==> config.mk <==
export PLATFORM = ihp-sg13g2
export DESIGN_NAME = serial_disp_rx
export DESIGN_NICKNAME = d
export VERILOG_FILES = /design/src/rtl/serial_disp_rx.sv
export SDC_FILE = /design/constraint.sdc
export NUM_CORES = 1
export LEC_CHECK = 0
export ABC_CLOCK_PERIOD_IN_PS = 1300
export BUFFER_PORTS_ARGS = -buffer_cell sg13g2_buf_4
export CORE_MARGIN = 35
export CORE_UTILIZATION = 25
export CTS_CLUSTER_SIZE = 6
export DETAILED_ROUTE_END_ITERATION = 16
export PLACE_DENSITY = 0.44
export SLEW_MARGIN = 20
export SYNTH_ARGS = -nofsm -noshare
export SYNTH_HDL_FRONTEND = slang
export SYNTH_SLANG_ARGS = --single-unit
==> constraint.sdc <==
create_clock -name clk -period 1.3 [get_ports clk]
set_input_delay 0.195 -clock clk [delete_from_list [all_inputs] [get_ports clk]]
set_output_delay 0.195 -clock clk [all_outputs]
set_load 0.02 [all_outputs]
==> src/rtl/serial_disp_rx.sv <==
// Receiver for the serial display/LED shift chain.
// Oversamples clk/data/latch/clear and presents latched frames.
module serial_disp_rx #(
  parameter int WIDTH = 64,
  parameter int CNT_W = 7
) (
  input  logic             clk,
  input  logic             RSTN,
  input  logic             s_clk,
  input  logic             s_din,
  input  logic             s_pen,
  input  logic             s_clrn,
  output logic [WIDTH-1:0] data_out,
  output logic             data_valid,
  output logic [CNT_W-1:0] bit_cnt,
  output logic             frame_err
);

  typedef enum logic [1:0] {
    IDLE,
    SHIFT,
    FULL,
    OVER
  } state_t;

  localparam logic [CNT_W-1:0] CNT_LAST = CNT_W'(WIDTH - 1);

  logic [2:0] sclk_q;
  logic [1:0] sdin_q;
  logic [2:0] spen_q;
  logic [1:0] sclrn_q;

  logic [WIDTH-1:0] shift_q, shift_d;
  logic [WIDTH-1:0] dout_q, dout_d;
  logic [CNT_W-1:0] cnt_q, cnt_d;
  logic             valid_q, valid_d;
  logic             err_q, err_d;
  state_t           state_q, state_d;

  logic             clk_rise;
  logic             pen_rise;
  logic             din_s;
  logic             clrn_s;
  logic [WIDTH:0]   ext;
  state_t           post_st;

  assign clk_rise = sclk_q[1] & ~sclk_q[2];
  assign pen_rise = spen_q[1] & ~spen_q[2];
  assign din_s    = sdin_q[1];
  assign clrn_s   = sclrn_q[1];
  assign ext      = {shift_q, din_s};

  // Two-flop synchronizers; third stage on clk/pen for edges.
  always_ff @(posedge clk or negedge RSTN) begin
    if (!RSTN) begin
      sclk_q  <= '0;
      sdin_q  <= '0;
      spen_q  <= '0;
      sclrn_q <= '1;
    end else begin
      sclk_q  <= {sclk_q[1:0], s_clk};
      sdin_q  <= {sdin_q[0], s_din};
      spen_q  <= {spen_q[1:0], s_pen};
      sclrn_q <= {sclrn_q[0], s_clrn};
    end
  end

  // Frame state and datapath registers.
  always_ff @(posedge clk or negedge RSTN) begin
    if (!RSTN) begin
      state_q <= IDLE;
      shift_q <= '0;
      cnt_q   <= '0;
      dout_q  <= '0;
      valid_q <= 1'b0;
      err_q   <= 1'b0;
    end else begin
      state_q <= state_d;
      shift_q <= shift_d;
      cnt_q   <= cnt_d;
      dout_q  <= dout_d;
      valid_q <= valid_d;
      err_q   <= err_d;
    end
  end

  // Shift first, then latch against the post-shift state.
  always_comb begin
    shift_d = shift_q;
    cnt_d   = cnt_q;
    dout_d  = dout_q;
    valid_d = 1'b0;
    err_d   = err_q;
    state_d = state_q;
    post_st = state_q;
    if (!clrn_s) begin
      shift_d = '0;
      cnt_d   = '0;
      state_d = IDLE;
    end else begin
      if (clk_rise) begin
        shift_d = ext[WIDTH-1:0];
        if (state_q != OVER) begin
          cnt_d = cnt_q + 1'b1;
        end
        unique case (state_q)
          IDLE:    post_st = (WIDTH == 1) ? FULL : SHIFT;
          SHIFT:   post_st = (cnt_q == CNT_LAST) ? FULL : SHIFT;
          FULL:    post_st = OVER;
          OVER:    post_st = OVER;
          default: post_st = IDLE;
        endcase
      end
      state_d = post_st;
      if (pen_rise) begin
        if (post_st == FULL) begin
          dout_d  = shift_d;
          valid_d = 1'b1;
        end else begin
          err_d = 1'b1;
        end
        cnt_d   = '0;
        state_d = IDLE;
      end
    end
  end

  assign data_out   = dout_q;
  assign data_valid = valid_q;
  assign bit_cnt    = cnt_q;
  assign frame_err  = err_q;

endmodule
== Word-level counts from Yosys, hierarchy flattened ==
Index checks and enable logic that the tools add are counted.
Word-level totals
  bits in registers: 149
  input port bits: 6
  output and inout port bits: 73
Operators by class
  equal/unequal tests: 8
  reductions and logical operators: 5
  multiplexer cells: 15
  add/subtract/negate cells: 1
  bitwise gates (word level): 5
Operator list (number)
  two-way mux 64 bit: 2
  two-way mux 7 bit: 4
  two-way mux 2 bit: 5
  adder 7 x 1 -> 7 bit (second input constant): 1
  equality test 7 x 6 -> 1 bit (second input constant): 1
  equality test 2 bit (second input constant): 3
  inequality test 3 x 1 -> 1 bit (second input constant): 2
  case mux 2 bit (3 select lines): 1
  AND reduction 3 bit: 2
  two-way mux 1 bit: 3
  NOT 1 bit: 3
  bitwise AND 1 bit: 2
  equality test 2 x 1 -> 1 bit (second input constant): 1
  logical NOT 2 bit: 1
  inequality test 2 bit (second input constant): 1
  AND reduction 2 bit: 1
  OR reduction 2 bit: 1

== Logic depth before layout (Yosys ltp) ==
Gate-level depths: netlist (run 1).
  depth after elaboration: 9
  depth in mapped cells: 8

== Worst setup path after synthesis (run 1) ==
Ideal clock, no wire load.
  kind: flip-flop to flip-flop
  start point: register cnt_q[0], in the netlist bit_cnt[0]
  end point: register dout_q[14], in the netlist data_out[14]
  data arrival time: 0.997 ns
  setup time: 0.119 ns
  stages on the path, launching flop included: 8
  path slack: 0.184 ns
  path buffers: 3
  path through: dfrbpq_1 nand4_1 nor3_2 a22oi_1 buf_4 buf_16 buf_16 mux2_1
Between the ends
  word-level cells in the longest chain between the ends: 7
RTL lines
  start: declaration: RTL line 35  | logic [CNT_W-1:0] cnt_q, cnt_d;
  start signal: assignment: RTL line 80  | cnt_q <= cnt_d;
  equality test 7 x 6 -> 1 bit: RTL line 108  | SHIFT: post_st = (cnt_q == CNT_LAST) ? FULL : SHIFT;
  two-way mux 2 bit: RTL line 108
  case mux 2 bit (3 select lines): RTL line 106  | unique case (state_q)
  two-way mux 2 bit: RTL line 101  | if (clk_rise) begin
  two-way mux 2 bit: RTL line 96  | if (!clrn_s) begin
  equality test 2 bit: RTL line 116  | if (post_st == FULL) begin
  AND reduction 3 bit (no line)
  end signal: assignment: RTL line 81  | dout_q <= dout_d;
  end: declaration: RTL line 34  | logic [WIDTH-1:0] dout_q, dout_d;
Every way passes these cells. The select of a mux whose other input is x is not followed.
A chain may end at the register's enable or synchronous reset.

== Final worst setup path (run 1) ==
  start point: register sclk_q[1]
  end point: register dout_q[43], in the netlist data_out[43]
Between the ends
  word-level cells in the longest chain between the ends: 5
  elaborated cells between the ends (all ways): 6
RTL lines
  start: declaration: RTL line 28  | logic [2:0] sclk_q;
  start signal: assignment: RTL line 61  | sclk_q <= {sclk_q[1:0], s_clk};
  bitwise AND 1 bit (*): RTL line 47  | assign clk_rise = sclk_q[1] & ~sclk_q[2];
  two-way mux 2 bit: RTL line 101
  two-way mux 2 bit: RTL line 96
  equality test 2 bit: RTL line 116
  AND reduction 3 bit (no line)
Mark *: on every way between the ends. The rest lies on a longest branch, timed or not. The select of a mux whose other input is x is not followed.

==> results of run 1 <==
## synthesized netlist by cell type
cell	number	area [sq um]
sg13g2_buf_4	4	58.06
sg13g2_nor2_1	12	87.09
sg13g2_xnor2_1	4	58.06
sg13g2_nor3_1	3	27.22
sg13g2_nor3_2	1	16.33
sg13g2_nand2b_1	5	45.36
sg13g2_nand3_1	2	18.14
sg13g2_nand2_1	2	14.52
sg13g2_buf_16	6	272.2
sg13g2_dfrbpq_1	149	7299
sg13g2_buf_2	6	54.43
sg13g2_buf_8	1	23.59
sg13g2_nor4_1	4	43.55
sg13g2_inv_1	5	27.22
sg13g2_o21ai_1	1	9.072
sg13g2_nand4_1	3	32.66
sg13g2_xor2_1	3	43.55
sg13g2_buf_1	9	65.32
sg13g2_nor2b_1	65	589.7
sg13g2_mux2_1	128	2322
sg13g2_a22oi_1	1	10.85
sg13g2_and2_1	3	27.22
## state kept, by name, indices dropped and copies added, names as in the netlist
signal and flops:
data_out 64, shift_q 64, bit_cnt 7, sclk_q 3, spen_q 3, sclrn_q 2
sdin_q 2, state_q 2, data_valid 1, frame_err 1
## kinds of logic after synthesis
| group | count (synthesis) |
|---|---|
| buffers and inverters | 31 |
| flip-flops | 149 |
| AO/OA/AOI/OAI | 2 |
| XOR/XNOR | 7 |
| multiplexers | 128 |
| AND/OR/NAND/NOR | 100 |
## stage by stage
stage               setup slack (ns)  hold slack (ns)
CTS                          0.05091           0.1299
global placement             0.08333           0.1862
finish                        0.1047           0.1335
floorplan                     0.1844           0.1836
detailed placement           0.06603           0.1848
global route               0.0003479           0.1387
## critical path, cell delays in order (launching register included)
cell and delay, ns:
sg13g2_dfrbpq_1 0.19, sg13g2_nor2b_2 0.13, sg13g2_buf_2 0.15, sg13g2_buf_8 0.12, sg13g2_buf_2 0.14, sg13g2_mux2_1 0.22
sg13g2_mux2_1 0.13
## how the worst min path moves through the flow
stage	start	to	cells past startpoint
after floorplan	sclk_q[0]	sclk_q[1]	0
after global placement	spen_q[0]	spen_q[1]	0
after detailed placement	spen_q[0]	spen_q[1]	0
after CTS	RSTN	shift_q[53]	2
after global routing	RSTN	shift_q[53]	2
final	RSTN	shift_q[53]	2
## final cells by class
class                      count  area share [%]
inverter                       5          0.1927
multi-input combinational    237           23.74
sequential                   149           51.69
clock inverter                11          0.4239
clock buffer                  49           10.65
timing repair buffer         155           13.31
## power breakdown
group | internal [mW] | switching (mW) | total (mW)
clock | 3.67 | 1.58 | 5.26
sequential | 6.22 | 0.00701 | 6.22
combinational | 0.0997 | 0.130 | 0.230
## timing repair
action	in CTS	in global routing
hold buffers	4	0
endpoints found under the hold margin	4	0
gates resized for setup	0	6
endpoints found under the setup margin	0	16
## layer usage
metal	track usage, %	part of all wire [%]	up-vias	routed length (microns)
Metal1	-	-	1919	-
Metal2	7.642	51	1599	10260
Metal3	6.240	49	10	9939
Metal4	0	0.16	0	33
Metal5	0	0	-	0
==> flow_metrics.py, run 1 <==
metrics = {
    "sta": {
        "worstMarginPinSlew_ns": 0.2330,
        "rsz_0062_raised_after_global_routing": "no",
        "relative_max_transition_margin_pct": 90.71,
        "timing.final.max_slew_violations": 0,
        "setup_viol": 0,
        "largest_clock_skew_in_the_final_design_ns": 0.006496,
        "maxClockFrequency_mhz": 836.6,
        "post-route-min-period_ns": 1.195,
        "timing_hold_violations_final": 0,
        "setup-tns-final_ns": 0,
        "fin_crit_sh_pct": 91.94,
        "drv_fanout": 1,
    },
    "floorplanning": {
        "fp.dieH_microns": 281.1,
        "tap_cells": 0,
        "die_width_microns": 281.1,
        "placementRows": 55,
        "fp.coreArea_sq_um": 43810,
        "io-pin-count": 79,
        "initial_core_util_pct": 25.44,
        "die_area_sq_um": 79040,
    },
    "critical_path": {
        "critical_path.reg2reg.endpoint": "data_out[43]",
        "timing.critical_path.to_type": "flop",
        "startpoint_type": "flop",
        "critPathCapture": "data_out[43]",
        "worst_setup_path_startpoint": "sclk_q[1]",
        "reg2reg_from": "sclk_q[1]",
        "cp_max_fo": 8,
        "worstPathArrival_ns": 1.44,
        "reg2reg_depth": 6,
        "timing.setup.critical_path_class": "reg2reg",
        "worstPathRequired_ns": 1.55,
        "reg_to_reg_slack_setup_ns": 0.10,
    },
    "placed_design": {
        "placed_instance_area_sq_um": 12470,
        "routabilityCongestion": 0.4995,
        "place_hpwl_microns": 15490,
        "placement.io_buffers": 78,
        "dpl.cell_count": 542,
    },
    "route": {
        "detailroute.via_count": 3528,
        "vias_per_instance": 5.822,
        "antenna_violating_nets_post_route": 0,
        "drt_first_pass_iters": 4,
        "routed_wl_microns": 20230,
        "remaining_drc_errors": 0,
        "detail_route.wl_per_cell_microns": 33.39,
        "drtIter0Drc": 91,
    },
    "outcome": {
        "violations_in_the_final_reports": "max-fanout violations",
        "outcome": "finished, violations left",
    },
    "logic_synthesis": {
        "synth_seq_cells": 149,
        "ys_seq_area_share_pct": 65.49,
        "synth-compound-area-share_pct": 0.1787,
        "yosysWarnings": 1,
        "synth_mux_area_share_pct": 20.84,
        "synth.cell_area_sq_um": 11150,
        "synth_comb_area_leader": "multiplexers",
        "syn-mean-instance-area_sq_um": 26.73,
        "ys_types": 22,
        "mappedNetlistNets": 423,
        "yosys.area_share.xor_xnor_pct": 0.9116,
        "post_synth_inst_count": 417,
        "synth_simple_gate_area_share_pct": 8.091,
    },
    "clock_tree": {
        "worst_skew_pair.late_latency_ns": 0.37,
        "ctsRootBufferMaster": "sg13g2_buf_8",
        "post-cts-setup-buffer-count": 0,
        "reg_clk_slew_reported_paths_ns": 0.02,
        "cts_tree": "built",
        "clock_tree.htree_level_count": 5,
        "max-clock-path-buffers": 3,
        "clock-sinks": 149,
        "cts_inserted_buffers": 49,
    },
    "layout": {
        "area.growth.synth_to_final_pct": 26.73,
        "postLayoutCoreUtil_pct": 32.24,
        "final_cell_mix": "sg13g2_dfrbpq_1, sg13g2_mux2_1, sg13g2_buf_4",
        "n_fill_cell": 2748,
        "drive_above_1_share_pct": 25.91,
        "multiInputGateArea_sq_um": 3353,
        "seqCellArea_sq_um": 7301,
        "final_area_sq_um": 14130,
        "num_antenna_cells": 0,
        "final_cell_count_no_fill": 606,
        "fin_nets": 603,
        "final_common_cell": "sg13g2_dfrbpq_1",
    },
    "grt": {
        "grt_pass1_wl_microns": 30660,
        "gr-usage-all-layers_pct": 3.442,
        "grt_max_degree": 17,
        "first_global_vias": 4186,
        "antenna_violations_before_repair": 0,
        "gr-total-overflow": 0,
    },
    "pwr": {
        "power_mw": 11.71,
        "vdd.ir_drop.worst_mv": 8.059,
        "power_leakage_nw": 1970,
        "power_per_cell_area_nw_per_um2": 828.9,
    },
    "run": {
        "max-cap-violations": 0,
    },
    "hold_path": {
        "hp-class": "in2async",
    },
}
Power figures use the tool's default switching activity.
==> inputs of run 2 (changes only) <==
--- a/config.mk
+++ b/config.mk
@@ -11,7 +11,6 @@
 export CORE_UTILIZATION = 25
 export CTS_CLUSTER_SIZE = 6
 export DETAILED_ROUTE_END_ITERATION = 16
-export PLACE_DENSITY = 0.44
 export SLEW_MARGIN = 20
 export SYNTH_ARGS = -nofsm -noshare
 export SYNTH_HDL_FRONTEND = slang
==> run 2 against run 1 <==
  * The flow still finishes with violations (max-fanout violations)
  * Via count about the same
  * Largest cell class unchanged
  * Maximum frequency down 0.50%
  * Die area unchanged
==> flow_metrics.py, run 2 (same netlist as run 1, synthesis figures left out) <==
metrics = {
    "route": {
        "drt_first_pass_iters": 4,
        "detailroute.via_count": 3529,
        "metal4WireLength_microns": 56,
        "routed_wl_microns": 20170,
        "antenna_violating_nets_post_route": 0,
        "vias_per_instance": 5.862,
        "drtIter0Drc": 81,
        "remaining_drc_errors": 0,
        "detail_route.wl_per_cell_microns": 33.50,
        "detail_route.wirelength.metal2_microns": 10970,
        "routed-wl-metal3_microns": 9147,
    },
    "placed_design": {
        "routabilityCongestion": 0.4948,
        "place_hpwl_microns": 15090,
        "placed_instance_area_sq_um": 12440,
        "placement.io_buffers": 78,
        "dpl.cell_count": 538,
        "worst_case_setup_slack_after_placement_ns": 0.09429,
    },
    "sta": {
        "drv_fanout": 1,
        "maxClockFrequency_mhz": 832.5,
        "rsz_0062_raised_after_global_routing": "no",
        "layout_setup_ws_ns": 0.09875,
        "largest_clock_skew_in_the_final_design_ns": 0.006248,
        "post-route-min-period_ns": 1.201,
        "worstMarginPinSlew_ns": 0.2460,
        "setup_viol": 0,
        "setup-tns-final_ns": 0,
        "timing.final.max_slew_violations": 0,
        "fin_crit_sh_pct": 92.40,
        "relative_max_transition_margin_pct": 90.19,
        "timing_hold_violations_final": 0,
    },
    "pwr": {
        "power_per_cell_area_nw_per_um2": 835.5,
        "vdd.ir_drop.worst_mv": 5.099,
        "power_mw": 11.76,
        "power_leakage_nw": 1977,
    },
    "outcome": {
        "violations_in_the_final_reports": "max-fanout violations",
        "outcome": "finished, violations left",
    },
    "floorplanning": {
        "placementRows": 55,
        "fp.coreArea_sq_um": 43810,
        "initial_core_util_pct": 25.44,
        "die_area_sq_um": 79040,
        "io-pin-count": 79,
        "tap_cells": 0,
        "fp.dieH_microns": 281.1,
        "die_width_microns": 281.1,
    },
    "grt": {
        "gr-total-overflow": 0,
        "grt_pass1_wl_microns": 30480,
        "grt_max_degree": 17,
        "gr-usage-all-layers_pct": 3.432,
        "antenna_violations_before_repair": 0,
        "first_global_vias": 4036,
    },
    "critical_path": {
        "startpoint_type": "flop",
        "cp_slowest_stage_delay_ns": 0.19,
        "timing.setup.critical_path_class": "reg2reg",
        "cp_max_fo": 8,
        "worstPathRequired_ns": 1.55,
        "timing.critical_path.to_type": "flop",
        "path_cells": "nor2b_1, nor3_1, a22oi_1, buf_8, buf_1, mux2_1",
        "worst_path_max_delay_cell": "sg13g2_dfrbpq_1",
        "worstPathArrival_ns": 1.45,
    },
    "clock_tree": {
        "post-cts-setup-buffer-count": 0,
        "clock_tree.htree_level_count": 5,
        "cts_tree": "built",
        "ctsRootBufferMaster": "sg13g2_buf_8",
        "worst_skew_pair.late_latency_ns": 0.37,
        "reg_clk_slew_reported_paths_ns": 0.03,
        "cts_inserted_buffers": 49,
        "clock-sinks": 149,
        "max-clock-path-buffers": 3,
    },
    "layout": {
        "fin_nets": 599,
        "final_common_cell": "sg13g2_dfrbpq_1",
        "area.growth.synth_to_final_pct": 26.26,
        "num_antenna_cells": 0,
        "final_area_sq_um": 14070,
        "final_cell_count_no_fill": 602,
        "final_cell_mix": "sg13g2_dfrbpq_1, sg13g2_mux2_1, sg13g2_buf_4",
        "drive_above_1_share_pct": 26.08,
    },
    "hold_path": {
        "hp-class": "in2async",
    },
    "run": {
        "max-cap-violations": 0,
    },
}
[run 2: cell count changes in the layout (fill, tap and decap cells not counted), sizes merged]
cell | previous run | this run
buf | 200 | 196
[run 2: worst max-delay path: cells and delay by family, from the launching register on]
kind            cells  cell delay (ns)
compound gates      1             0.15
mux                 1             0.19
buf+inv             2             0.30
flops               1             0.19
simple gates        2             0.24
[run 2: worst paths after layout]
path / end / start / slack, ns / depth (start not counted)
max: data_out[28] / sclk_q[1] / 0.1 / 6
min: state_q[1] / RSTN / 0.16 / 2
max reg2reg: data_out[28] / sclk_q[1] / 0.1 / 6
min reg2reg: sclrn_q[1] / sclrn_q[0] / 0.19 / 0
max in group asynchronous: shift_q[35] / RSTN / 0.74 / 3
min in group clk: sclrn_q[1] / sclrn_q[0] / 0.19 / 0
[run 2: metal layers]
metal	vias to the layer above	share of wire, %	global-route usage [%]
Metal1	1908	-	-
Metal3	18	45	5.694
Metal2	1603	54	8.278
Metal4	0	0.28	0
Metal5	-	0	0
[run 2: cell type report]
cell class,instances,area (sq um)
Clock buffer,49,1504
Clock inverter,11,59.88
Fill cell,2733,29740
Inverter,5,27.22
Multi-Input combinational cell,237,3346
Sequential cell,149,7299
Timing Repair Buffer,151,1836
[run 2: metrics by stage]
step	hold slack [ns]	util, %
2_1_floorplan	0.1836	-
3_3_place_gp	0.1865	28.38
3_5_place_dp	0.1858	28.40
4_1_cts	0.1698	32.12
5_1_grt	0.1553	32.12
6_report	0.1648	32.12
[run 2: power breakdown]
group          internal (mW)  switching [mW]  total (mW)
Clock                   3.67            1.63        5.31
Sequential              6.21         0.00727        6.22
Combinational         0.0993           0.131       0.231
[run 2: repair_timing]
item | in CTS | in global routing
endpoints found under the hold margin | 4 | 0
endpoints found under the setup margin | 0 | 1
hold buffers | 4 | 0
gates resized for setup | 0 | 1
